Note: the PDK is modified. The flow below ran on ASAP7 with modified .lib files, in which the cells' delays, pin capacitances and power were randomly rescaled. The results are therefore not those of the original ASAP7. The other PDK files (.lef, .gds, wire RC) are unchanged.

## config.mk

```make
export PLATFORM = asap7
export DESIGN_NAME = collision_sweep_ctrl
export DESIGN_NICKNAME = d
export VERILOG_FILES = /design/src/rtl/lbm_pkg.sv /design/src/rtl/addr_fifo.sv /design/src/rtl/collision_sweep_ctrl.sv
export SDC_FILE = /design/constraint.sdc
export NUM_CORES = 1
export LEC_CHECK = 0
export BUFFER_PORTS_ARGS = -buffer_cell BUFx2_ASAP7_75t_R
export CORE_MARGIN = 3
export CORE_UTILIZATION = 38
export CORNER = WC
export DETAILED_ROUTE_END_ITERATION = 12
export GPL_TIMING_DRIVEN = 0
export PLACE_DENSITY = 0.66
export SYNTH_ARGS = -nofsm -noshare
export SYNTH_HDL_FRONTEND = slang
export SYNTH_SLANG_ARGS = --single-unit
export WC_NLDM_LIB_FILES = /design/modified/asap7sc7p5t_AO_RVT_SS_nldm_211120.lib /design/modified/asap7sc7p5t_INVBUF_RVT_SS_nldm_220122.lib /design/modified/asap7sc7p5t_OA_RVT_SS_nldm_211120.lib /design/modified/asap7sc7p5t_SIMPLE_RVT_SS_nldm_211120.lib /design/modified/asap7sc7p5t_SEQ_RVT_SS_nldm_220123.lib
```

## constraint.sdc

```tcl
# times in ps, capacitances in fF
create_clock -name clk_in -period 560 [get_ports clk_in]
set_input_delay 112 -clock clk_in [delete_from_list [all_inputs] [get_ports clk_in]]
set_output_delay 112 -clock clk_in [all_outputs]
set_load 1 [all_outputs]
```

## src/rtl/lbm_pkg.sv

```systemverilog
// Shared lattice-Boltzmann types: cell density vector, lattice defaults and
// the sweep controller state encoding.
package lbm_pkg;
  localparam int NUM_DIRS       = 9;
  localparam int DENS_W         = 8;
  localparam int GRID_W_DEFAULT = 128;
  localparam int GRID_H_DEFAULT = 96;

  typedef logic [NUM_DIRS-1:0][DENS_W-1:0] cell_t;

  typedef enum logic [1:0] {
    S_IDLE,
    S_RUN,
    S_DRAIN,
    S_DONE
  } sweep_state_t;
endpackage

```

## src/rtl/addr_fifo.sv

```systemverilog
// Synchronous FIFO holding cell addresses between BRAM read-out and the
// collision stage's write-back. DEPTH must be a power of two, >= 2.
module addr_fifo #(
  parameter int WIDTH = 8,
  parameter int DEPTH = 32
) (
  input  logic                     clk_in,
  input  logic                     rst_in,
  input  logic                     push,
  input  logic [WIDTH-1:0]         push_data,
  input  logic                     pop,
  output logic [WIDTH-1:0]         head,
  output logic [$clog2(DEPTH):0]   count,
  output logic                     empty,
  output logic                     full
);
  localparam int PW = $clog2(DEPTH);

  logic [WIDTH-1:0] mem [DEPTH];
  logic [PW-1:0]    wr_ptr;
  logic [PW-1:0]    rd_ptr;
  logic             do_push;
  logic             do_pop;

  assign empty   = (count == '0);
  assign full    = (count == (PW+1)'(DEPTH));
  assign do_pop  = pop && !empty;
  // a pop in the same cycle frees the slot, so a push into a full FIFO is legal then
  assign do_push = push && (!full || do_pop);
  assign head    = mem[rd_ptr];

  always_ff @(posedge clk_in) begin
    if (do_push) mem[wr_ptr] <= push_data;
  end

  always_ff @(posedge clk_in) begin
    if (rst_in) begin
      wr_ptr <= '0;
      rd_ptr <= '0;
      count  <= '0;
    end else begin
      if (do_push) wr_ptr <= wr_ptr + 1'b1;
      if (do_pop)  rd_ptr <= rd_ptr + 1'b1;
      if (do_push && !do_pop)      count <= count + 1'b1;
      else if (!do_push && do_pop) count <= count - 1'b1;
    end
  end
endmodule

```

## src/rtl/collision_sweep_ctrl.sv

```systemverilog
// Sweeps every lattice cell: BRAM read -> collision stage -> BRAM write-back.
// Optional macro COLLISION_SWEEP_PERF_EN adds the sweep_cycles_out counter.
//
// state   | meaning
// IDLE    | waiting for start_in
// RUN     | issuing reads in ascending cell order, throttled by FIFO space
// DRAIN   | all reads issued; waiting for reads and collisions to retire
// DONE    | one-cycle end-of-sweep pulse
module collision_sweep_ctrl
  import lbm_pkg::*;
#(
  parameter  int GRID_W     = GRID_W_DEFAULT,
  parameter  int GRID_H     = GRID_H_DEFAULT,
  parameter  int RD_LAT     = 2,
  parameter  int FIFO_DEPTH = 32,
  localparam int N_CELLS    = GRID_W * GRID_H,
  localparam int ADDR_W     = $clog2(N_CELLS)
) (
  input  logic              clk_in,
  input  logic              rst_in,
  input  logic              start_in,
  output logic              busy_out,
  output logic              done_out,
  output logic              err_out,
  output logic [ADDR_W-1:0] bram_raddr_out,
  output logic              bram_ren_out,
  input  cell_t             bram_rdata_in,
  output cell_t             coll_data_out,
  output logic              coll_valid_out,
  input  cell_t             coll_data_in,
  input  logic              coll_done_in,
  output logic [ADDR_W-1:0] bram_waddr_out,
  output cell_t             bram_wdata_out,
  output logic              bram_we_out
`ifdef COLLISION_SWEEP_PERF_EN
  ,
  output logic [31:0]       sweep_cycles_out
`endif
);
  localparam int CW = $clog2(FIFO_DEPTH) + 1;

  sweep_state_t      state;
  sweep_state_t      state_nxt;
  logic [ADDR_W-1:0] rd_addr;
  logic [CW-1:0]     in_flight;
  logic [RD_LAT-1:0] dl_valid;
  logic [ADDR_W-1:0] dl_addr [RD_LAT];
  logic [CW-1:0]     fifo_count;
  logic              fifo_empty;
  logic              fifo_full;
  logic [ADDR_W-1:0] fifo_head;
  logic [CW:0]       pressure;
  logic              issue;
  logic              dl_out;
  logic              pop_ok;
  logic              accept;
  logic              armed;

  assign pressure = {1'b0, in_flight} + {1'b0, fifo_count};
  assign dl_out   = dl_valid[RD_LAT-1];
  assign pop_ok   = coll_done_in && !fifo_empty;
  assign accept   = (state == S_IDLE) && start_in;

  always_ff @(posedge clk_in) begin
    if (rst_in) state <= S_IDLE;
    else        state <= state_nxt;
  end

  always_comb begin
    state_nxt = state;
    issue     = 1'b0;
    case (state)
      S_IDLE:  if (start_in) state_nxt = S_RUN;
      S_RUN: begin
        issue = !fifo_full && (pressure < (CW+1)'(FIFO_DEPTH));
        if (issue && rd_addr == ADDR_W'(N_CELLS - 1)) state_nxt = S_DRAIN;
      end
      S_DRAIN: if (in_flight == '0 && fifo_empty) state_nxt = S_DONE;
      S_DONE:  state_nxt = S_IDLE;
      default: state_nxt = S_IDLE;
    endcase
  end

  assign bram_ren_out   = issue;
  assign bram_raddr_out = rd_addr;
  assign busy_out       = (state == S_RUN) || (state == S_DRAIN);
  assign done_out       = (state == S_DONE);
  assign coll_valid_out = dl_out;
  assign coll_data_out  = dl_out ? bram_rdata_in : '0;

  always_ff @(posedge clk_in) begin
    if (rst_in) begin
      rd_addr   <= '0;
      in_flight <= '0;
      dl_valid  <= '0;
    end else begin
      if (accept)     rd_addr <= '0;
      else if (issue) rd_addr <= rd_addr + 1'b1;
      if (issue && !dl_out)      in_flight <= in_flight + 1'b1;
      else if (!issue && dl_out) in_flight <= in_flight - 1'b1;
      dl_valid[0] <= issue;
      for (int i = 1; i < RD_LAT; i++) dl_valid[i] <= dl_valid[i-1];
    end
  end

  always_ff @(posedge clk_in) begin
    dl_addr[0] <= rd_addr;
    for (int i = 1; i < RD_LAT; i++) dl_addr[i] <= dl_addr[i-1];
  end

  addr_fifo #(
    .WIDTH (ADDR_W),
    .DEPTH (FIFO_DEPTH)
  ) u_addr_fifo (
    .clk_in    (clk_in),
    .rst_in    (rst_in),
    .push      (dl_out),
    .push_data (dl_addr[RD_LAT-1]),
    .pop       (pop_ok),
    .head      (fifo_head),
    .count     (fifo_count),
    .empty     (fifo_empty),
    .full      (fifo_full)
  );

  // armed keeps stale collision results after a reset from raising err_out
  always_ff @(posedge clk_in) begin
    if (rst_in) begin
      bram_we_out    <= 1'b0;
      bram_waddr_out <= '0;
      bram_wdata_out <= '0;
      err_out        <= 1'b0;
      armed          <= 1'b0;
    end else begin
      bram_we_out <= pop_ok;
      if (pop_ok) begin
        bram_waddr_out <= fifo_head;
        bram_wdata_out <= coll_data_in;
      end
      if (coll_done_in && fifo_empty && armed) err_out <= 1'b1;
      if (accept) armed <= 1'b1;
    end
  end

`ifdef COLLISION_SWEEP_PERF_EN
  logic [31:0] cyc_cnt;

  always_ff @(posedge clk_in) begin
    if (rst_in) begin
      cyc_cnt          <= '0;
      sweep_cycles_out <= '0;
    end else begin
      if (accept)        cyc_cnt <= '0;
      else if (busy_out) cyc_cnt <= cyc_cnt + 1'b1;
      if (state == S_DONE) sweep_cycles_out <= cyc_cnt;
    end
  end
`endif
endmodule

```

## asap7_excerpts/config.mk

```make
# Some lines of asap7/config.mk
# A value set with ?= is a default, which the design's own settings replace.
export DONT_USE_CELLS          = *x1p*_ASAP7* *xp*_ASAP7*
export DONT_USE_CELLS          += SDF* ICG*
export IO_PLACER_H             ?= M4
export IO_PLACER_V             ?= M5
export PLACE_DENSITY ?= 0.60
export MIN_ROUTING_LAYER       ?= M2
export MIN_CLK_ROUTING_LAYER   ?= M4
export MAX_ROUTING_LAYER       ?= M7
```

## asap7_excerpts/tech.lef

```lef
# Some lines of asap7/lef/asap7_tech_1x_201209.lef
LAYER M1
  TYPE ROUTING ;
  DIRECTION VERTICAL ;
  PITCH 0.036 ;
  WIDTH 0.018 ;
END M1
LAYER M2
  TYPE ROUTING ;
  DIRECTION HORIZONTAL ;
  WIDTH 0.018 ;
  PITCH 0.045 0.036 ;
END M2
LAYER M3
  TYPE ROUTING ;
  DIRECTION VERTICAL ;
  PITCH 0.036 ;
  WIDTH 0.018 ;
END M3
LAYER M4
  TYPE ROUTING ;
  DIRECTION HORIZONTAL ;
  PITCH 0.048 ;
  WIDTH 0.024 ;
END M4
LAYER M5
  TYPE ROUTING ;
  DIRECTION VERTICAL ;
  PITCH 0.048 ;
  WIDTH 0.024 ;
END M5
LAYER M6
  TYPE ROUTING ;
  DIRECTION HORIZONTAL ;
  PITCH 0.064 ;
  WIDTH 0.032 ;
END M6
LAYER M7
  TYPE ROUTING ;
  DIRECTION VERTICAL ;
  PITCH 0.064 ;
  WIDTH 0.032 ;
  TYPE ROUTING ;
  DIRECTION VERTICAL ;
END M7
# Some lines of asap7/lef/asap7sc7p5t_28_R_1x_220121a.lef
SITE asap7sc7p5t
  CLASS CORE ;
  SIZE 0.054 BY 0.270 ;
END asap7sc7p5t
```

## asap7_excerpts/setRC.tcl

```tcl
# Some lines of asap7/setRC.tcl
# kohm/um and fF/um, for estimates until the routed wires are extracted.
set_layer_rc -layer M2 -resistance 4.62311E-02 -capacitance 1.84542E-01
set_layer_rc -layer M3 -resistance 3.63251E-02 -capacitance 1.53955E-01
set_layer_rc -layer M4 -resistance 2.03083E-02 -capacitance 1.89434E-01
set_layer_rc -layer M5 -resistance 1.93005E-02 -capacitance 1.71593E-01
set_layer_rc -layer M6 -resistance 1.18619E-02 -capacitance 1.76146E-01
set_layer_rc -layer M7 -resistance 1.25311E-02 -capacitance 1.47030E-01
set_wire_rc -signal -resistance 3.23151E-02 -capacitance 1.73323E-01
set_wire_rc -clock -resistance 5.13971E-02 -capacitance 1.44549E-01
```

## asap7_excerpts/modified/cells.lib

```liberty
/* Modified .lib (not the original ASAP7 values) */
/* An excerpt, not the whole library; the values are the modified ones that the flow read. It holds,
   for a selection of cell families, the type with the most instances after synthesis of run 1. Some
   cells of the worst setup path after layout of run 1 are included. Delay tables are given for some
   arcs of that path, cut to the rows and columns near its slews and loads. Where several tables fit
   an arc's edges, the slowest sets its delay; tables that set no delay on this path are left out.
   Further tables are examples, with their first few index points only. All files have the units and
   conditions of the first. Other cells, attributes and tables are omitted. */
/* /design/modified/asap7sc7p5t_AO_RVT_SS_nldm_211120.lib (modified) */
library (asap7sc7p5t_AO_RVT_SS_nldm_211120) {
  delay_model : table_lookup;
  capacitive_load_unit (1,ff);
  leakage_power_unit : "1pW";
  time_unit : "1ps";
  voltage_unit : "1V";
  nom_voltage : 0.63;
  lu_table_template (delay_template_7x7_x1) {
    variable_1 : input_net_transition;
    variable_2 : total_output_net_capacitance;
  }
  cell (AO22x1_ASAP7_75t_R) {
    area : 0.13122;
    pin (Y) {
      direction : output;
      function : "(A1 * A2) + (B1 * B2)";
      timing () {
        related_pin : "B1";
        timing_sense : positive_unate;
        timing_type : combinational;
        when : "(!A1 * A2 * B2)";
        cell_fall (delay_template_7x7_x1) {
          index_1 ("10, 20, 40, 80");
          index_2 ("0.72, 1.44");
          values ( \
            "31.6568, 35.8005", \
            "33.996, 38.1558", \
            "39.2402, 43.4215", \
            "48.0321, 52.3173" \
          );
        }
      }
    }
    pin (A1) {
      direction : input;
      capacitance : 0.291829;
    }
    pin (A2) {
      direction : input;
      capacitance : 0.31977;
    }
    pin (B1) {
      direction : input;
      capacitance : 0.31064;
    }
    pin (B2) {
      direction : input;
      capacitance : 0.33212;
    }
  }
  cell (AOI21x1_ASAP7_75t_R) {
    area : 0.11664;
    leakage_power () {
      value : 2496.1;
    }
    pin (Y) {
      direction : output;
      function : "(!A1 * !B) + (!A2 * !B)";
    }
    pin (A1) {
      direction : input;
      capacitance : 0.864738;
    }
    pin (A2) {
      direction : input;
      capacitance : 0.743696;
    }
    pin (B) {
      direction : input;
      capacitance : 0.895734;
    }
  }
}
/* /design/modified/asap7sc7p5t_INVBUF_RVT_SS_nldm_220122.lib (modified) */
library (asap7sc7p5t_INVBUF_RVT_SS_nldm_211120) {
  lu_table_template (delay_template_7x7_x1) {
    variable_1 : input_net_transition;
    variable_2 : total_output_net_capacitance;
  }
  power_lut_template (power_template_7x7_x1) {
    variable_1 : input_transition_time;
    variable_2 : total_output_net_capacitance;
  }
  cell (BUFx2_ASAP7_75t_R) {
    area : 0.0729;
    leakage_power () {
      value : 2263.08;
    }
    pin (Y) {
      direction : output;
      function : "A";
      timing () {
        related_pin : "A";
        timing_sense : positive_unate;
        timing_type : combinational;
        cell_fall (delay_template_7x7_x1) {
          index_1 ("5, 10, 20, 40, 80, 160");
          index_2 ("1.44, 2.88, 5.76, 11.52, 23.04");
          values ( \
            "26.3057, 30.7204, 38.2251, 51.9637, 78.6561", \
            "27.8751, 32.2757, 39.7909, 53.5435, 80.2346", \
            "31.3105, 35.7266, 43.2318, 57.0087, 83.7275", \
            "37.9897, 42.4132, 49.8886, 63.5226, 90.1789", \
            "48.5318, 53.2484, 61.0115, 74.8632, 101.486", \
            "62.315, 67.5372, 75.7072, 89.9157, 116.71" \
          );
        }
      }
      internal_power () {
        related_pin : "A";
        rise_power (power_template_7x7_x1) {
          index_1 ("5, 10, 20");
          index_2 ("1.44, 2.88, 5.76");
          values ( \
            "0.125979, 0.131717, 0.136208", \
            "0.124238, 0.129783, 0.134322", \
            "0.120406, 0.125105, 0.129897" \
          );
        }
      }
    }
    pin (A) {
      direction : input;
      capacitance : 0.35455;
    }
  }
  cell (INVx1_ASAP7_75t_R) {
    area : 0.04374;
    leakage_power () {
      value : 784.945;
    }
    pin (Y) {
      direction : output;
      function : "!A";
      timing () {
        related_pin : "A";
        timing_sense : negative_unate;
        timing_type : combinational;
        cell_fall (delay_template_7x7_x1) {
          index_1 ("20, 40, 80");
          index_2 ("2.88, 5.76, 11.52");
          values ( \
            "14.3126, 22.5494, 38.9618", \
            "18.8353, 27.0648, 43.4407", \
            "25.9764, 36.193, 52.7216" \
          );
        }
      }
    }
    pin (A) {
      direction : input;
      capacitance : 0.474588;
    }
  }
}
/* /design/modified/asap7sc7p5t_OA_RVT_SS_nldm_211120.lib (modified) */
library (asap7sc7p5t_OA_RVT_SS_nldm_211120) {
  lu_table_template (delay_template_7x7_x1) {
    variable_1 : input_net_transition;
    variable_2 : total_output_net_capacitance;
  }
  power_lut_template (power_template_7x7_x1) {
    variable_1 : input_transition_time;
    variable_2 : total_output_net_capacitance;
  }
  cell (OA211x2_ASAP7_75t_R) {
    area : 0.11664;
    leakage_power () {
      value : 3726.24;
    }
    pin (Y) {
      direction : output;
      function : "(A1 * B * C) + (A2 * B * C)";
      timing () {
        related_pin : "A1";
        timing_sense : positive_unate;
        timing_type : combinational;
        cell_rise (delay_template_7x7_x1) {
          index_1 ("5, 10");
          index_2 ("1.44, 2.88, 5.76");
          values ( \
            "32.5372, 38.1482, 47.5407", \
            "33.7304, 39.3277, 48.7316" \
          );
        }
      }
      internal_power () {
        related_pin : "C";
        when : "(!A1 * A2 * B)";
        rise_power (power_template_7x7_x1) {
          index_1 ("5, 10");
          index_2 ("1.44, 2.88, 5.76");
          values ( \
            "0.250915, 0.25749, 0.266839", \
            "0.249735, 0.25633, 0.265766" \
          );
        }
      }
    }
    pin (A1) {
      direction : input;
      capacitance : 0.362014;
    }
    pin (A2) {
      direction : input;
      capacitance : 0.385122;
    }
    pin (B) {
      direction : input;
      capacitance : 0.291954;
    }
    pin (C) {
      direction : input;
      capacitance : 0.300125;
    }
  }
}
/* /design/modified/asap7sc7p5t_SIMPLE_RVT_SS_nldm_211120.lib (modified) */
library (asap7sc7p5t_SIMPLE_RVT_SS_nldm_211120) {
  lu_table_template (delay_template_7x7_x1) {
    variable_1 : input_net_transition;
    variable_2 : total_output_net_capacitance;
  }
  cell (AND2x2_ASAP7_75t_R) {
    area : 0.08748;
    leakage_power () {
      value : 2371.38;
    }
    pin (Y) {
      direction : output;
      function : "(A * B)";
      timing () {
        related_pin : "A";
        timing_sense : positive_unate;
        timing_type : combinational;
        cell_rise (delay_template_7x7_x1) {
          index_1 ("5, 10");
          index_2 ("1.44, 2.88, 5.76");
          values ( \
            "17.2823, 20.7476, 26.851", \
            "18.1532, 21.6168, 27.7244" \
          );
        }
      }
    }
    pin (A) {
      direction : input;
      capacitance : 0.402746;
    }
    pin (B) {
      direction : input;
      capacitance : 0.441349;
    }
  }
  cell (FAx1_ASAP7_75t_R) {
    area : 0.20412;
    leakage_power () {
      value : 3017.77;
    }
    pin (CON) {
      direction : output;
      function : "(!A * !B) + (!A * !CI) + (!B * !CI)";
      timing () {
        related_pin : "A";
        timing_sense : negative_unate;
        timing_type : combinational;
        cell_rise (delay_template_7x7_x1) {
          index_1 ("5, 10, 20");
          index_2 ("0.72, 1.44, 2.88");
          values ( \
            "22.929, 30.2643, 44.8115", \
            "24.2684, 31.6261, 46.2081", \
            "26.6342, 34.018, 48.5864" \
          );
        }
      }
    }
    pin (SN) {
      direction : output;
      function : "(A * B * !CI) + (A * !B * CI) + (!A * B * CI) + (!A * !B * !CI)";
    }
    pin (A) {
      direction : input;
      capacitance : 1.31151;
    }
    pin (B) {
      direction : input;
      capacitance : 1.43502;
    }
    pin (CI) {
      direction : input;
      capacitance : 1.08896;
    }
  }
  cell (NAND2x1_ASAP7_75t_R) {
    area : 0.08748;
    leakage_power () {
      value : 917.91;
    }
    pin (Y) {
      direction : output;
      function : "(!A) + (!B)";
    }
    pin (A) {
      direction : input;
      capacitance : 0.758417;
    }
    pin (B) {
      direction : input;
      capacitance : 0.758044;
    }
  }
  cell (NAND3x1_ASAP7_75t_R) {
    area : 0.16038;
    pin (Y) {
      direction : output;
      function : "(!A) + (!B) + (!C)";
      timing () {
        related_pin : "C";
        timing_sense : negative_unate;
        timing_type : combinational;
        cell_rise (delay_template_7x7_x1) {
          index_1 ("10, 20, 40");
          index_2 ("0.72, 1.44, 2.88");
          values ( \
            "22.1053, 26.9361, 36.3946", \
            "25.4546, 30.3948, 39.7535", \
            "32.7742, 37.7135, 47.1724" \
          );
        }
      }
    }
    pin (A) {
      direction : input;
      capacitance : 0.988346;
    }
    pin (B) {
      direction : input;
      capacitance : 0.96031;
    }
    pin (C) {
      direction : input;
      capacitance : 0.91781;
    }
  }
  cell (NOR2x1_ASAP7_75t_R) {
    area : 0.08748;
    leakage_power () {
      value : 1406.63;
    }
    pin (Y) {
      direction : output;
      function : "(!A * !B)";
      timing () {
        related_pin : "A";
        timing_sense : negative_unate;
        timing_type : combinational;
        cell_rise (delay_template_7x7_x1) {
          index_1 ("5, 10");
          index_2 ("0.72, 1.44");
          values ( \
            "9.4824, 12.6445", \
            "10.5922, 13.7778" \
          );
        }
      }
    }
    pin (A) {
      direction : input;
      capacitance : 0.959009;
    }
    pin (B) {
      direction : input;
      capacitance : 0.974767;
    }
  }
  cell (OR3x1_ASAP7_75t_R) {
    area : 0.08748;
    leakage_power () {
      value : 1213.76;
    }
    pin (Y) {
      direction : output;
      function : "(A) + (B) + (C)";
      timing () {
        related_pin : "B";
        timing_sense : positive_unate;
        timing_type : combinational;
        cell_fall (delay_template_7x7_x1) {
          index_1 ("10, 20");
          index_2 ("0.72, 1.44, 2.88");
          values ( \
            "35.6844, 40.2062, 47.6055", \
            "37.4079, 41.9343, 49.3376" \
          );
        }
      }
    }
    pin (A) {
      direction : input;
      capacitance : 0.488769;
    }
    pin (B) {
      direction : input;
      capacitance : 0.454704;
    }
    pin (C) {
      direction : input;
      capacitance : 0.455167;
    }
  }
  cell (XNOR2x2_ASAP7_75t_R) {
    area : 0.16038;
    leakage_power () {
      value : 2886.36;
    }
    pin (Y) {
      direction : output;
      function : "(A * B) + (!A * !B)";
      timing () {
        related_pin : "A";
        timing_sense : positive_unate;
        timing_type : combinational;
        when : "B";
        cell_rise (delay_template_7x7_x1) {
          index_1 ("5, 10");
          index_2 ("1.44, 2.88, 5.76");
          values ( \
            "29.0033, 34.3559, 43.6042", \
            "30.207, 35.5614, 44.8106" \
          );
        }
      }
    }
    pin (A) {
      direction : input;
      capacitance : 0.685665;
    }
    pin (B) {
      direction : input;
      capacitance : 0.652681;
    }
  }
}
/* /design/modified/asap7sc7p5t_SEQ_RVT_SS_nldm_220123.lib (modified) */
library (asap7sc7p5t_SEQ_RVT_SS_nldm_220123) {
  lu_table_template (delay_template_7x7) {
    variable_1 : input_net_transition;
    variable_2 : total_output_net_capacitance;
  }
  power_lut_template (passive_power_template_7x1) {
    variable_1 : input_transition_time;
  }
  cell (DFFHQNx1_ASAP7_75t_R) {
    area : 0.2916;
    leakage_power () {
      value : 3651.96;
    }
    pin (QN) {
      direction : output;
      function : "IQN";
      timing () {
        related_pin : "CLK";
        timing_sense : non_unate;
        timing_type : rising_edge;
        cell_fall (delay_template_7x7) {
          index_1 ("10, 20");
          index_2 ("0.72, 1.44");
          values ( \
            "41.0386, 45.8549", \
            "43.1375, 47.9538" \
          );
        }
      }
    }
    pin (CLK) {
      direction : input;
      capacitance : 0.46897;
      internal_power () {
        when : "(!D * !QN)";
        fall_power (passive_power_template_7x1) {
          index_1 ("5, 10, 20");
          values ( \
            "0.564128, 0.561499, 0.556377" \
          );
        }
      }
    }
    pin (D) {
      direction : input;
      capacitance : 0.550962;
    }
    ff (IQN,IQNN) {
      clocked_on : "CLK";
      next_state : "!D";
    }
  }
}
```

(results with the modified .lib)
Word level (Yosys, flattened, before mapping). Memory sizes are Yosys's and may differ from the RTL's. A register that Yosys moved wholly into a read port is not among the register bits. Cells that the tools add are included. Widths: inputs -> output; s select.

Logic and storage cells: 78. Bits in writable memories: 476. Bits in registers: 115. Memories kept: 2.

Equal/unequal tests: 8. Add/sub/neg operators: 8. Magnitude comparators: 1. Mux-type cells: 12. Reduce and logical (&&, ||, !) cells: 28.

Memory list: u_addr_fifo.mem (depth 32, width 14, read ports 1, clocked after memory_dff 1, wr ports 1, RTL line addr_fifo.sv:19) `logic [WIDTH-1:0] mem [DEPTH];`; dl_addr (depth 2, width 14, read ports 2, clocked after memory_dff 0, wr ports 2, RTL line collision_sweep_ctrl.sv:47) `logic [ADDR_W-1:0] dl_addr [RD_LAT];`.

Operator list (count): $mux 72 (1); $mux 6 (4); $add 14x1->14 const B (1); $eq 14x14->1 const B (1); $logic_and 1x1->1 (13); $add 6x1->6 const B (2); $logic_not 6->1 (2); $sub 6x1->6 const B (2); $add 5x1->5 const B (2); $pmux 2 s4 (1); $add 6x6->7 (1); $lt 7x6->1 const B (1); $eq 6x6->1 const B (1); $logic_not 1->1 (6); $mux 2 (3); $ne 2x2->1 const B (3); $eq 2x2->1 const B (2); $reduce_bool 2->1 (2); $mux 1 (3); $reduce_and 3->1 (1); $eq 2x1->1 const B (1); $logic_not 2->1 (1); $logic_or 1x1->1 (2); $reduce_or 2->1 (1).

Longest topological paths before layout. Gate-level depths: netlist of run 1.

Word-level depth: 10. Gate-level depth with buffers: 15. Gate-level depth less buffers: 12.

By module. A second synthesis of run 1 with hierarchy kept.

Cells, all modules: 3657. Area, all modules: 437.283 sq um.

Modules (own cells, without submodules): addr_fifo (area an instance 343.111 sq um, sequential area each 136.760 sq um, instances 1, cells an instance 2866); collision_sweep_ctrl (area an instance 94.172 sq um, sequential area each 41.116 sq um, instances 1, cells an instance 791).

Worst setup path before layout of run 1. Ideal clock, no wire load.

Path type: input-to-reg. From: input coll_done_in. To: register u_addr_fifo.count[5]. Arrival time: 520.3 ps. Buffers on the path: 3. Path slack: 35.3 ps. Stages: 14. Setup time: 4.4 ps. Cell sequence: INVx1 > AO21x1 > BUFx2 > BUFx2 > BUFx2 > NAND2x1 > FAx1 > INVx1 > FAx1 > OR5x1 > INVx1 > AO21x1 > XNOR2x2 > AND2x2.

Cells in the longest elaborated chain, start to end: 7. Elaborated cells on any way between the ends: 10. Classes of those cells: mux (1); reduce/logical (9).

RTL lines: start, declared (RTL line collision_sweep_ctrl.sv:31) `input logic coll_done_in,`; $logic_and 1x1->1 (*) (RTL line collision_sweep_ctrl.sv:61) `assign pop_ok = coll_done_in && !fifo_empty;`; $logic_and 1x1->1 (*) (RTL line addr_fifo.sv:27) `assign do_pop = pop && !empty;`; $logic_or 1x1->1 (RTL line addr_fifo.sv:29) `assign do_push = push && (!full || do_pop);`; $logic_and 1x1->1 (RTL line addr_fifo.sv:29); $logic_not 1->1 (RTL line addr_fifo.sv:45) `else if (!do_push && do_pop) count <= count - 1'b1;`; $logic_and 1x1->1 (RTL line addr_fifo.sv:45); $reduce_bool 2->1 (no line); end signal, assigned (RTL line addr_fifo.sv:44) `if (do_push && !do_pop) count <= count + 1'b1;`; end signal, assigned (RTL line addr_fifo.sv:45); end, declared (RTL line addr_fifo.sv:13) `output logic [$clog2(DEPTH):0] count,`.

Every way passes the cells marked *; elsewhere a longest branch is shown, timed or not. A chain may end at the register's enable or synchronous reset.

Final worst setup path of run 1.
From: register in_flight[2]. To: output bram_ren_out.

Cells in the longest elaborated chain, start to end: 4.

RTL lines: start, declared (RTL line collision_sweep_ctrl.sv:45) `logic [CW-1:0] in_flight;`; start signal, assigned (RTL line collision_sweep_ctrl.sv:99) `if (issue && !dl_out) in_flight <= in_flight + 1'b1;`; start signal, assigned (RTL line collision_sweep_ctrl.sv:100) `else if (!issue && dl_out) in_flight <= in_flight - 1'b1;`; $add 6x6->7 (RTL line collision_sweep_ctrl.sv:59) `assign pressure = {1'b0, in_flight} + {1'b0, fifo_count};`; $lt 7x6->1 (RTL line collision_sweep_ctrl.sv:75) `issue = !fifo_full && (pressure < (CW+1)'(FIFO_DEPTH));`; $logic_and 1x1->1 (RTL line collision_sweep_ctrl.sv:75); $mux 1 (RTL line collision_sweep_ctrl.sv:72) `case (state)`; end, declared (RTL line collision_sweep_ctrl.sv:26) `output logic bram_ren_out,`.

No other way between the ends.

The excerpt's cells in the synthesized netlist of run 1.
Instances and area: DFFHQNx1 (count 605, total area 176.418 sq um); BUFx2 (count 521, total area 37.981 sq um); NAND2x1 (count 419, total area 36.654 sq um); INVx1 (count 367, total area 16.053 sq um); OA211x2 (count 316, total area 36.858 sq um); AOI21x1 (count 249, total area 29.043 sq um); AND2x2 (count 187, total area 16.359 sq um); OR3x1 (count 164, total area 14.347 sq um); NOR2x1 (count 17, total area 1.487 sq um); XNOR2x2 (count 16, total area 2.566 sq um); FAx1 (count 4, total area 0.816 sq um); AO22x1 (count 2, total area 0.262 sq um); NAND3x1 (count 1, total area 0.160 sq um); types not in the excerpt (20) (count 667, total area 66.995 sq um); all cells (count 3535, total area 436.000 sq um).

Slew, load and delay along the final worst setup path of run 1. Loads are pin plus wire capacitance. Wire resistance can move a delay away from a plain table lookup.

Path type: reg-to-output. Launch clock arrival: 124.1 ps.

Arc by arc: DFFHQNx1 (timing arc CLK -> QN, transitions rise -> fall, wire delay to the input 0.0 ps, input slew 18.2 ps, fanout 1, load 0.42 fF, cell delay 40.8 ps, output arrival 164.9 ps); BUFx2 (timing arc A -> Y, transitions fall -> fall, wire delay to the input 0.0 ps, input slew 15.2 ps, fanout 7, load 4.70 fF, cell delay 38.5 ps, output arrival 203.4 ps); AO22x1 (timing arc B1 -> Y, transitions fall -> fall, wire delay to the input 0.6 ps, input slew 30.6 ps, fanout 1, load 0.54 fF, cell delay 35.7 ps, output arrival 239.8 ps); OR3x1 (timing arc B -> Y, transitions fall -> fall, wire delay to the input 0.0 ps, input slew 12.9 ps, fanout 2, load 2.38 fF, cell delay 45.3 ps, output arrival 285.1 ps); NAND3x1 (timing arc C -> Y, transitions fall -> rise, wire delay to the input 0.4 ps, input slew 29.7 ps, fanout 2, load 1.41 fF, cell delay 33.7 ps, output arrival 319.3 ps); INVx1 (timing arc A -> Y, transitions rise -> fall, wire delay to the input 0.0 ps, input slew 39.9 ps, fanout 5, load 3.18 fF, cell delay 19.5 ps, output arrival 338.9 ps); BUFx2 (timing arc A -> Y, transitions fall -> fall, wire delay to the input 0.1 ps, input slew 23.7 ps, fanout 10, load 6.92 fF, cell delay 46.9 ps, output arrival 385.9 ps); BUFx2 (timing arc A -> Y, transitions fall -> fall, wire delay to the input 0.7 ps, input slew 41.1 ps, fanout 1, load 1.75 fF, cell delay 39.1 ps, output arrival 425.7 ps).

Arrival time: 425.9 ps. Required time: 448.0 ps. Path slack: 22.1 ps.

(results with the modified .lib)
==> out/results.ini, run 1 <==
[yosys]
syn_nets=3687
ys_warn_count=1
synth_area_um2=436.0
synth_top_cell_by_area=DFFHQNx1
syn_inst=3535
syn_area_per_cell_um2=0.1233
ys_seq_area_share_pct=40.46
ys_types=33
yosysTopAreaCellShare_pct=40.46
yosys-top-cells-area=DFFHQNx1 40%, BUFx2 8.7%, OA211x2 8.5%
synth_seq_cells=605

[setup_path]
required_ps=448
critical_path_class=flip-flop to output port
critPathBufInv=4
end_kind=output port
arrival_ps=426
start_kind=flip-flop
path_delay_family=buffers and inverters
crit_slowest_cell=BUFx2
r2r_slack_ps=29
cpPeakStageDelay_ps=47
r2r-end=u_addr_fifo.mem[7][11]
worst_path_most_repeated_cell=BUFx2
worstPathCellList=BUFx2 > AO22x1 > OR3x1 > NAND3x1 > INVx1 > BUFx2 > BUFx2
r2r_start=u_addr_fifo.count[3]
worst-path-max-fanout=10
ff2ff_path_depth=9

[timing]
setup_viol=0
maxSlewViolCount=0
fmaxAchievable_mhz=1859
fin_crit_ps=537.9
worst_pin_slew_ps=291.0
slew_headroom_pct=9.078
hold_viol=0
timing.final.crit_share_pct=96.05
hold_ws_ps=26.36
clock_skew_ps=12.23

[min_path]
holdPathStages=1
holdCritStartpoint=dl_addr[0][6]
whs_endpoint=dl_addr[0][20]
hold_path.class=flip-flop to flip-flop

[clock_tree]
clockRootBuffer=BUFx8
clock_latency_ps=128
htree_num_levels=2
cts-buffers-inserted=46
hold_buffers=0
clock-sinks=605
clk_pin_slew_ps=19
cts_tree=built
clockBufferDepth=3

[placed_design]
dp_hpwl_mm=10.61
gp_congestion=0.6902
placed_area_um2=468.7
portBuffers=324

[floorplanning]
core_um2=1132
die_area_um2=1590
initial_core_util_pct=38.52
die_w_um=39.87
pin_count=326
die_y_um=39.87
num_rows=124

[grt]
grt_pass1_vias=27890
grt-ovfl-total=0
grt_max_degree=28
grt_pass1_wl_mm=18.90
grt_usage_pct=10.07

[detailed_routing]
num_vias=32730
wire_per_inst_um=3.263
avgViaCountPerCell=7.699
routed_wl_mm=13.87
dr.first_iter.drc_count=857
dr.pass1.iters=4
drc=0
ant_nets=0

[pwr]
p_sw_uw=886.2
pwr-share-seq_pct=43.8
leakagePower_uw=8.680
p_sw_share_pct=25.64
powerDensity_nw_per_um2=7109
ir_drop_mv=2.568
internal_power_uw=2561
clock_power_share_pct=22.9
p_comb_share_pct=33.3

[final_layout]
drive_above_1_share_pct=47.31
final_common_cell=BUFx2
fin_nets=4058
finish.instance_area_um2=486.2
final_cell_mix=842 x BUFx2, 605 x DFFHQNx1, 419 x NAND2x1
n_antenna_cell=0
areaGrowthSynthToFinish_pct=11.50
nFillCells=5625

[status]
status=finished clean

[flow_run]
cap_violations=0

==> cell usage after synthesis, drive strengths merged <==
cell / count
BUF: 607
DFFHQN: 605
NAND2: 422
INV: 367
OA211: 316
AOI21: 249
OA21: 212
AND2: 187
AND3: 178
OR3: 164
OR2: 86
AO21: 31
AO33: 28
NOR2: 21
XNOR2: 16
AND4: 9
OAI21: 8
OR5: 7
FA: 4
OR4: 4
XOR2: 4
AO22: 2
AO32: 2
AOI211: 2
OA22: 2
AND5: 1
NAND3: 1
==> power by group through the flow <==
| stage | registers, uW | logic (uW) | clock network, uW |
|---|---|---|---|
| after floorplan | 1540 | 889 | 0 |
| after global placement | 1550 | 1140 | 0 |
| after detailed placement | 1550 | 1140 | 0 |
| after CTS | 1510 | 1140 | 794 |
| after global routing | 1510 | 1180 | 826 |
| final | 1510 | 1150 | 791 |
==> repair_timing <==
item                                    4_1_cts  5_1_grt
setup buffers                                 0        1
pin swaps                                     1        1
endpoints found under the setup margin        4        2
gates resized for setup                       0        1
==> cell type report <==
type	count	area [um^2]	area share (%)
timing repair buffer	325	23.77	4.888
sequential	605	176.4	36.29
inverter	367	16.05	3.302
clock buffer	47	14.35	2.951
clock inverter	35	3.106	0.6388
tap	311	9.069	1.865
buffer	605	47.41	9.753
multi-input combinational	1956	196.0	40.31
==> state kept, by name (all words and copies together), names as in the netlist <==
name,flops
armed,1
bram_raddr_out,14
bram_waddr_out,14
bram_wdata_out,72
bram_we_out,1
dl_addr,28
dl_valid,2
err_out,1
in_flight,6
state,2
u_addr_fifo.count,6
u_addr_fifo.mem,448
u_addr_fifo.rd_ptr,5
u_addr_fifo.wr_ptr,5
==> worst max path at each step <==
stage / from / end / slack, ps / cells after the start
finish: in_flight[2] / bram_ren_out / 22 / 7
global route: in_flight[2] / bram_ren_out / -1 / 7
CTS: in_flight[2] / bram_ren_out / 0.9 / 7
detailed placement: coll_done_in / u_addr_fifo.count[5] / -77 / 15
global placement: coll_done_in / u_addr_fifo.count[5] / -71 / 15
floorplan: coll_done_in / u_addr_fifo.count[5] / 35 / 14
==> through the flow <==
step | instances | setup slack (ps) | total power (uW) | TNS (ps) | util (%)
floorplan | 3535 | 35.29 | 2434 | 0 | -
finish | 4251 | 22.10 | 3456 | 0 | 42.96
CTS | 4250 | 0.8670 | 3447 | 0 | 42.94
global placement | 4170 | -71.19 | 2686 | -184.2 | 41.41
detailed placement | 4170 | -77.10 | 2688 | -207.4 | 41.41
global route | 4251 | -1.092 | 3525 | -1.092 | 42.96
==> per-layer routing <==
| metal | up-vias | global-route usage (%) | wire length [um] |
|---|---|---|---|
| M1 | 12050 | - | - |
| M2 | 17700 | 21.30 | 4690 |
| M3 | 2648 | 18.56 | 6003 |
| M4 | 309 | 7.482 | 2682 |
| M5 | 20 | 2.160 | 474 |
| M6 | 2 | 0.03102 | 17 |
| M7 | - | 0.03151 | 4 |
==> logic make-up (layout without fill, tap and decap cells) <==
group	count (synthesis)	in the layout	synth area share, %
simple gates	1080	1080	21.92
buf+inv	974	1379	14.59
compound gates	852	852	22.11
flops	605	605	40.46
xor+xnor	20	20	0.7357
fa+ha+maj	4	4	0.1873
(Power assumes the default switching activity.)
==> inputs of run 2 (changes only) <==
--- a/config.mk
+++ b/config.mk
@@ -11,6 +11,7 @@
 export CORNER = WC
 export DETAILED_ROUTE_END_ITERATION = 12
 export GPL_TIMING_DRIVEN = 0
+export MAX_ROUTING_LAYER = M5
 export PLACE_DENSITY = 0.66
 export SYNTH_ARGS = -nofsm -noshare
 export SYNTH_HDL_FRONTEND = slang
==> constraint.sdc (replaced) <==
# times in ps, capacitances in fF
create_clock -name clk_in -period 540 [get_ports clk_in]
set_input_delay 108 -clock clk_in [delete_from_list [all_inputs] [get_ports clk_in]]
set_output_delay 108 -clock clk_in [all_outputs]
set_load 1 [all_outputs]
(results with the modified .lib)
==> run 2 against run 1 <==
  * Final cell count barely moved
  * Register-to-register slack improved by 4 ps
  * Routed wire length fell by 0.15%
==> out/results.ini, run 2 (synthesis gave the netlist of run 1 again) <==
[pwr]
powerDensity_nw_per_um2=7363  ; +3.6%
leakagePower_uw=8.702  ; +0.26%
ir_drop_mv=2.672  ; +4.1%

[setup_path]
cpPeakStageDelay_ps=45  ; about the same
worst-path-max-fanout=14  ; +4
ff2ff_path_depth=13  ; +4
critical_path_class=flip-flop to output port
worst_path_most_repeated_cell=BUFx2
required_ps=432  ; -16 ps
arrival_ps=399  ; -27 ps
r2r_start=u_addr_fifo.count[3]
worstPathCellList=BUFx2 > AO22x1 > OR3x1 > NAND3x1 > INVx1 > BUFx2
r2r_slack_ps=33  ; +4 ps
crit_slowest_cell=OR3x1
start_kind=flip-flop
path_delay_family=buffers and inverters
critPathBufInv=3  ; -1
end_kind=output port
r2r-end=u_addr_fifo.count[5]

[timing]
hold_viol=0  ; unchanged
slew_headroom_pct=51.58  ; +43 points
maxSlewViolCount=0  ; unchanged
clock_skew_ps=13.22  ; +0.9906 ps
setup_ws_ps=33.23  ; +11.13 ps
rsz0062_at_grt=false
timing.final.crit_share_pct=93.85
fin_crit_ps=506.8
setup_viol=0  ; unchanged
fmaxAchievable_mhz=1973
worst_pin_slew_ps=154.9  ; -136.0 ps

[clock_tree]
htree_num_levels=2  ; unchanged
clock_latency_ps=128  ; about the same
hold_buffers=0  ; unchanged
cts-buffers-inserted=46  ; unchanged
clockBufferDepth=3  ; unchanged
clockRootBuffer=BUFx8
cts_tree=built
clk_pin_slew_ps=18  ; about the same
clock-sinks=605  ; unchanged

[floorplanning]
num_rows=124  ; unchanged
initial_core_util_pct=38.52  ; unchanged
pin_count=326  ; unchanged
die_y_um=39.87  ; unchanged
die_w_um=39.87  ; unchanged
die_area_um2=1590  ; unchanged
core_um2=1132  ; unchanged

[min_path]
whs_endpoint=state[0]
holdPathStages=2  ; +1
holdCritStartpoint=rst_in
hold_path.class=input pin to flip-flop

[flow_run]
cap_violations=0  ; unchanged

[grt]
grt-ovfl-total=0  ; unchanged
grt_pass1_wl_mm=18.95  ; +0.27%
grt_pass1_vias=27780  ; -0.39%
grt_usage_pct=13.09  ; +3.0 points
grt_max_degree=28  ; unchanged

[final_layout]
drive_above_1_share_pct=47.34  ; about the same
final_cell_mix=841 x BUFx2, 605 x DFFHQNx1, 419 x NAND2x1
regMostFlops=u_addr_fifo.mem
largest_registers=u_addr_fifo.mem x448, bram_wdata_out x72, dl_addr x28
final-instance-count-excl-fill=4253  ; +0.047%
areaGrowthSynthToFinish_pct=11.59  ; about the same
final_common_cell=BUFx2
n_antenna_cell=0  ; unchanged
largest_register_ffs=448  ; unchanged
fin_nets=4060  ; +0.049%

[detailed_routing]
dr.pass1.iters=4  ; unchanged
drc=0  ; unchanged
avgViaCountPerCell=7.668  ; -0.40%
ant_nets=0  ; unchanged
num_vias=32610  ; -0.35%
routed_wl_mm=13.85  ; -0.15%
dr.first_iter.drc_count=777  ; -9.3%
wire_per_inst_um=3.257  ; -0.20%

[placed_design]
gp_congestion=0.7747  ; +12%
place_ws_ps=-93.19  ; -16.08 ps
dp.cells=4170  ; unchanged
portBuffers=324  ; unchanged
dp_hpwl_mm=10.61  ; unchanged

[status]
status=finished clean

## run 2: worst reg2reg max path, stage by stage, from the launching register on
cell and delay, ps:
DFFHQNx1 44, BUFx6f 27, AND5x2 48, AO21x1 28, BUFx3 62, NAND2x1 42, FAx1 44, INVx1 18
FAx1 50, OR5x1 44, INVx1 6, AO21x1 27, XNOR2x2 38, AND2x2 17
## run 2: final cells by class
cell class	count	area (um^2)
plain buffers	604	47.34
clock buffers	47	14.35
multi-input cells	1956	196.0
fillers	5624	645.2
inverters	367	16.05
repair buffers	328	24.20
clock inverters	35	3.106
well taps	311	9.069
flip-flops and latches	605	176.4
## run 2: worst max-delay path by stage
stage	startpoint	endpoint	slack, ps	depth (start not counted)
final	in_flight[2]	bram_ren_out	33	6
after global routing	in_flight[2]	bram_ren_out	7	6
after CTS	in_flight[2]	bram_ren_out	1	7
after detailed placement	coll_done_in	u_addr_fifo.count[5]	-93	15
after global placement	coll_done_in	u_addr_fifo.count[5]	-87	15
after floorplan	coll_done_in	u_addr_fifo.count[5]	19	14
## run 2: metal layers
layer / wire, um / track usage, %
M7: 0 / -
M6: 0 / -
M5: 344 / 1.577
M4: 2532 / 6.609
M3: 6130 / 19.04
M2: 4845 / 22.08
## run 2: power by group
group / total, uW / internal, uW / switching [uW] / leakage, uW
Sequential: 1570 / 1530 / 40.8 / 2.10
Combinational: 1190 / 704 / 483 / 6.18
Clock: 821 / 427 / 394 / 0.415
## run 2: stage by stage
stage	setup TNS [ps]	instance area, um^2	power [uW]	util [%]	hold slack [ps]
2_1_floorplan	0	436.0	2524	-	33.65
5_1_grt	0	486.5	3655	42.99	17.40
3_5_place_dp	-351.2	468.7	2788	41.41	33.96
3_3_place_gp	-322.3	468.7	2785	41.41	33.95
4_1_cts	0	486.1	3575	42.95	17.80
6_report	0	486.5	3582	42.99	24.16
## run 2: repair_timing
action,in CTS,in global routing
resized for setup,0,1
pin swaps,1,1
setup endpoints to repair,4,4
setup buffers,1,3
==> inputs of run 3 (changes only) <==
--- a/config.mk
+++ b/config.mk
@@ -5,7 +5,7 @@
 export SDC_FILE = /design/constraint.sdc
 export NUM_CORES = 1
 export LEC_CHECK = 0
-export BUFFER_PORTS_ARGS = -buffer_cell BUFx2_ASAP7_75t_R
+export BUFFER_PORTS_ARGS = -buffer_cell BUFx3_ASAP7_75t_R
 export CORE_MARGIN = 3
 export CORE_UTILIZATION = 38
 export CORNER = WC
(results with the modified .lib)
==> run 3 against run 2 <==
  * The flow now finishes with violations (DRC)
  * Non-clock buffer count decreased by 3
  * Maximum frequency decreased by 4.0%
  * Core utilization increased by 0.35 points
  * Clock power about the same
  * Count of clock-buffer cells in the layout increased by 2
  * Via count increased by 0.30%
  * Cell area increased by 0.80%
  * Sequential power about the same
  * Largest cell class unchanged
  * Worst setup slack got worse by 21 ps
==> out/results.ini, run 3 (synthesis gave the netlist of run 1 again) <==
[final_layout]
final_cell_mix=605 x DFFHQNx1, 517 x BUFx2, 419 x NAND2x1
fin_nets=4058  ; -0.049%
drive_above_1_share_pct=47.04  ; -0.30 points
areaGrowthSynthToFinish_pct=12.48
regMostFlops=u_addr_fifo.mem
largest_registers=u_addr_fifo.mem x448, bram_wdata_out x72, dl_addr x28
finish.instance_area_um2=490.4  ; +0.80%
largest_register_ffs=448  ; unchanged
final_common_cell=DFFHQNx1
n_antenna_cell=0  ; unchanged

[pwr]
p_total_uw=3609  ; +0.75%
ir_drop_mv=3.230  ; +21%
powerDensity_nw_per_um2=7359  ; about the same
leakagePower_uw=8.959  ; +3.0%

[grt]
grt_pass1_wl_mm=19.12  ; +0.91%
grt-ovfl-total=0  ; unchanged
grt_max_degree=28  ; unchanged
grt_pass1_vias=27950  ; +0.60%
grt_usage_pct=13.15  ; +0.060 points

[setup_path]
crit_slowest_cell=AOI211x1
start_kind=flip-flop
cpPeakStageDelay_ps=127  ; +82 ps
worstPathCellList=BUFx6f > AND5x2 > AOI211x1 > NAND2x2 > NOR2x1 > BUFx3 > NAND2x1 > OA21x2 > BUFx3
path_delay_family=simple AND/OR/NAND/NOR gates
worst_path_most_repeated_cell=BUFx3
r2r_slack_ps=12  ; -21 ps
critPathBufInv=3  ; unchanged
required_ps=648  ; +216 ps
end_kind=flip-flop
arrival_ps=636  ; +237 ps
worst-path-max-fanout=10  ; -4
critical_path_class=flip-flop to flip-flop

[timing]
clock_skew_ps=12.93  ; -0.2864 ps
slew_headroom_pct=6.148  ; -45 points
rsz0062_at_grt=false
timing.final.crit_share_pct=97.72  ; +3.9 points
hold_viol=0  ; unchanged
maxSlewViolCount=0  ; unchanged
fin_crit_ps=527.7  ; +20.90 ps
setup_viol=0  ; unchanged
worst_pin_slew_ps=300.3  ; +145.4 ps
fmaxAchievable_mhz=1895  ; -4.0%
setup-tns-final_ps=0  ; unchanged

[detailed_routing]
dr.pass1.iters=9  ; +5
drc=2  ; +2
avgViaCountPerCell=7.701  ; +0.42%
routed_wl_mm=13.89  ; +0.30%
ant_nets=0  ; unchanged
dr.first_iter.drc_count=773  ; -0.51%
num_vias=32710  ; +0.30%
wire_per_inst_um=3.271  ; +0.42%

[floorplanning]
core_um2=1132  ; unchanged
die_area_um2=1590  ; unchanged
die_w_um=39.87  ; unchanged
die_y_um=39.87  ; unchanged
pin_count=326  ; unchanged
num_rows=124  ; unchanged
initial_core_util_pct=38.52  ; unchanged

[placed_design]
placed_area_um2=473.4  ; +1.0%
gp_congestion=0.7659  ; -1.1%
dp_hpwl_mm=10.63  ; +0.19%
portBuffers=324  ; unchanged

[status]
violations=DRC
status=finished with violations

[clock_tree]
clockBufferDepth=3  ; unchanged
cts-buffers-inserted=47  ; +2.2%
clk_pin_slew_ps=18  ; about the same
htree_num_levels=2  ; unchanged
hold_buffers=0  ; unchanged
clock_latency_ps=127  ; about the same
clock-sinks=605  ; unchanged
cts_tree=built
clockRootBuffer=BUFx8

[flow_run]
cap_violations=0  ; unchanged

[min_path]
hold_path.class=input pin to flip-flop

-- run 3: routing by layer --
| metal | GRT usage (%) | routed length [um] | vias to the layer above |
|---|---|---|---|
| M1 | - | - | 12050 |
| M7 | - | 0 | - |
| M5 | 1.346 | 288 | 0 |
| M6 | - | 0 | 0 |
| M2 | 22.14 | 4920 | 17860 |
| M4 | 6.766 | 2513 | 274 |
| M3 | 19.23 | 6171 | 2535 |
-- run 3: final cells by class --
cell class | instances | area [um^2]
Sequential cell | 605 | 176.4
Multi-Input combinational cell | 1956 | 196.0
Fill cell | 5578 | 641.3
Tap cell | 311 | 9.069
Inverter | 367 | 16.05
Clock inverter | 31 | 2.085
Timing Repair Buffer | 325 | 28.49
Clock buffer | 49 | 14.99
Buffer | 604 | 47.34
-- run 3: worst paths after layout --
| path | start | to | cells past startpoint |
|---|---|---|---|
| worst min register to register | dl_addr[0][8] | dl_addr[0][22] | 1 |
| worst max register to register | u_addr_fifo.count[3] | u_addr_fifo.mem[7][10] | 9 |
| worst max-delay path | u_addr_fifo.count[3] | u_addr_fifo.mem[7][10] | 9 |
| worst min-delay path | rst_in | dl_valid[1] | 2 |
-- run 3: where the power goes --
group / leakage, uW / internal, uW / switching, uW
combinational: 6.44 / 729 / 484
sequential: 2.10 / 1530 / 40.8
clock: 0.419 / 438 / 382
total: 8.96 / 2690 / 907
-- run 3: metrics by stage --
step           utilization [%]  setup slack (ps)  hold WS [ps]  std cells
6_report                 43.33             12.33         24.03       4248
5_1_grt                  43.33             11.17         17.26       4248
4_1_cts                  43.34             8.784         18.22       4249
3_5_place_dp             41.83            -81.06         33.97       4170
3_3_place_gp             41.83            -84.10         34.06       4170
2_1_floorplan                -             19.29         33.65       3535
-- run 3: what timing repair did --
action	in CTS	in global routing
setup endpoints to repair	4	2
resized for setup	0	1
setup buffers	1	0
pin swaps	1	0
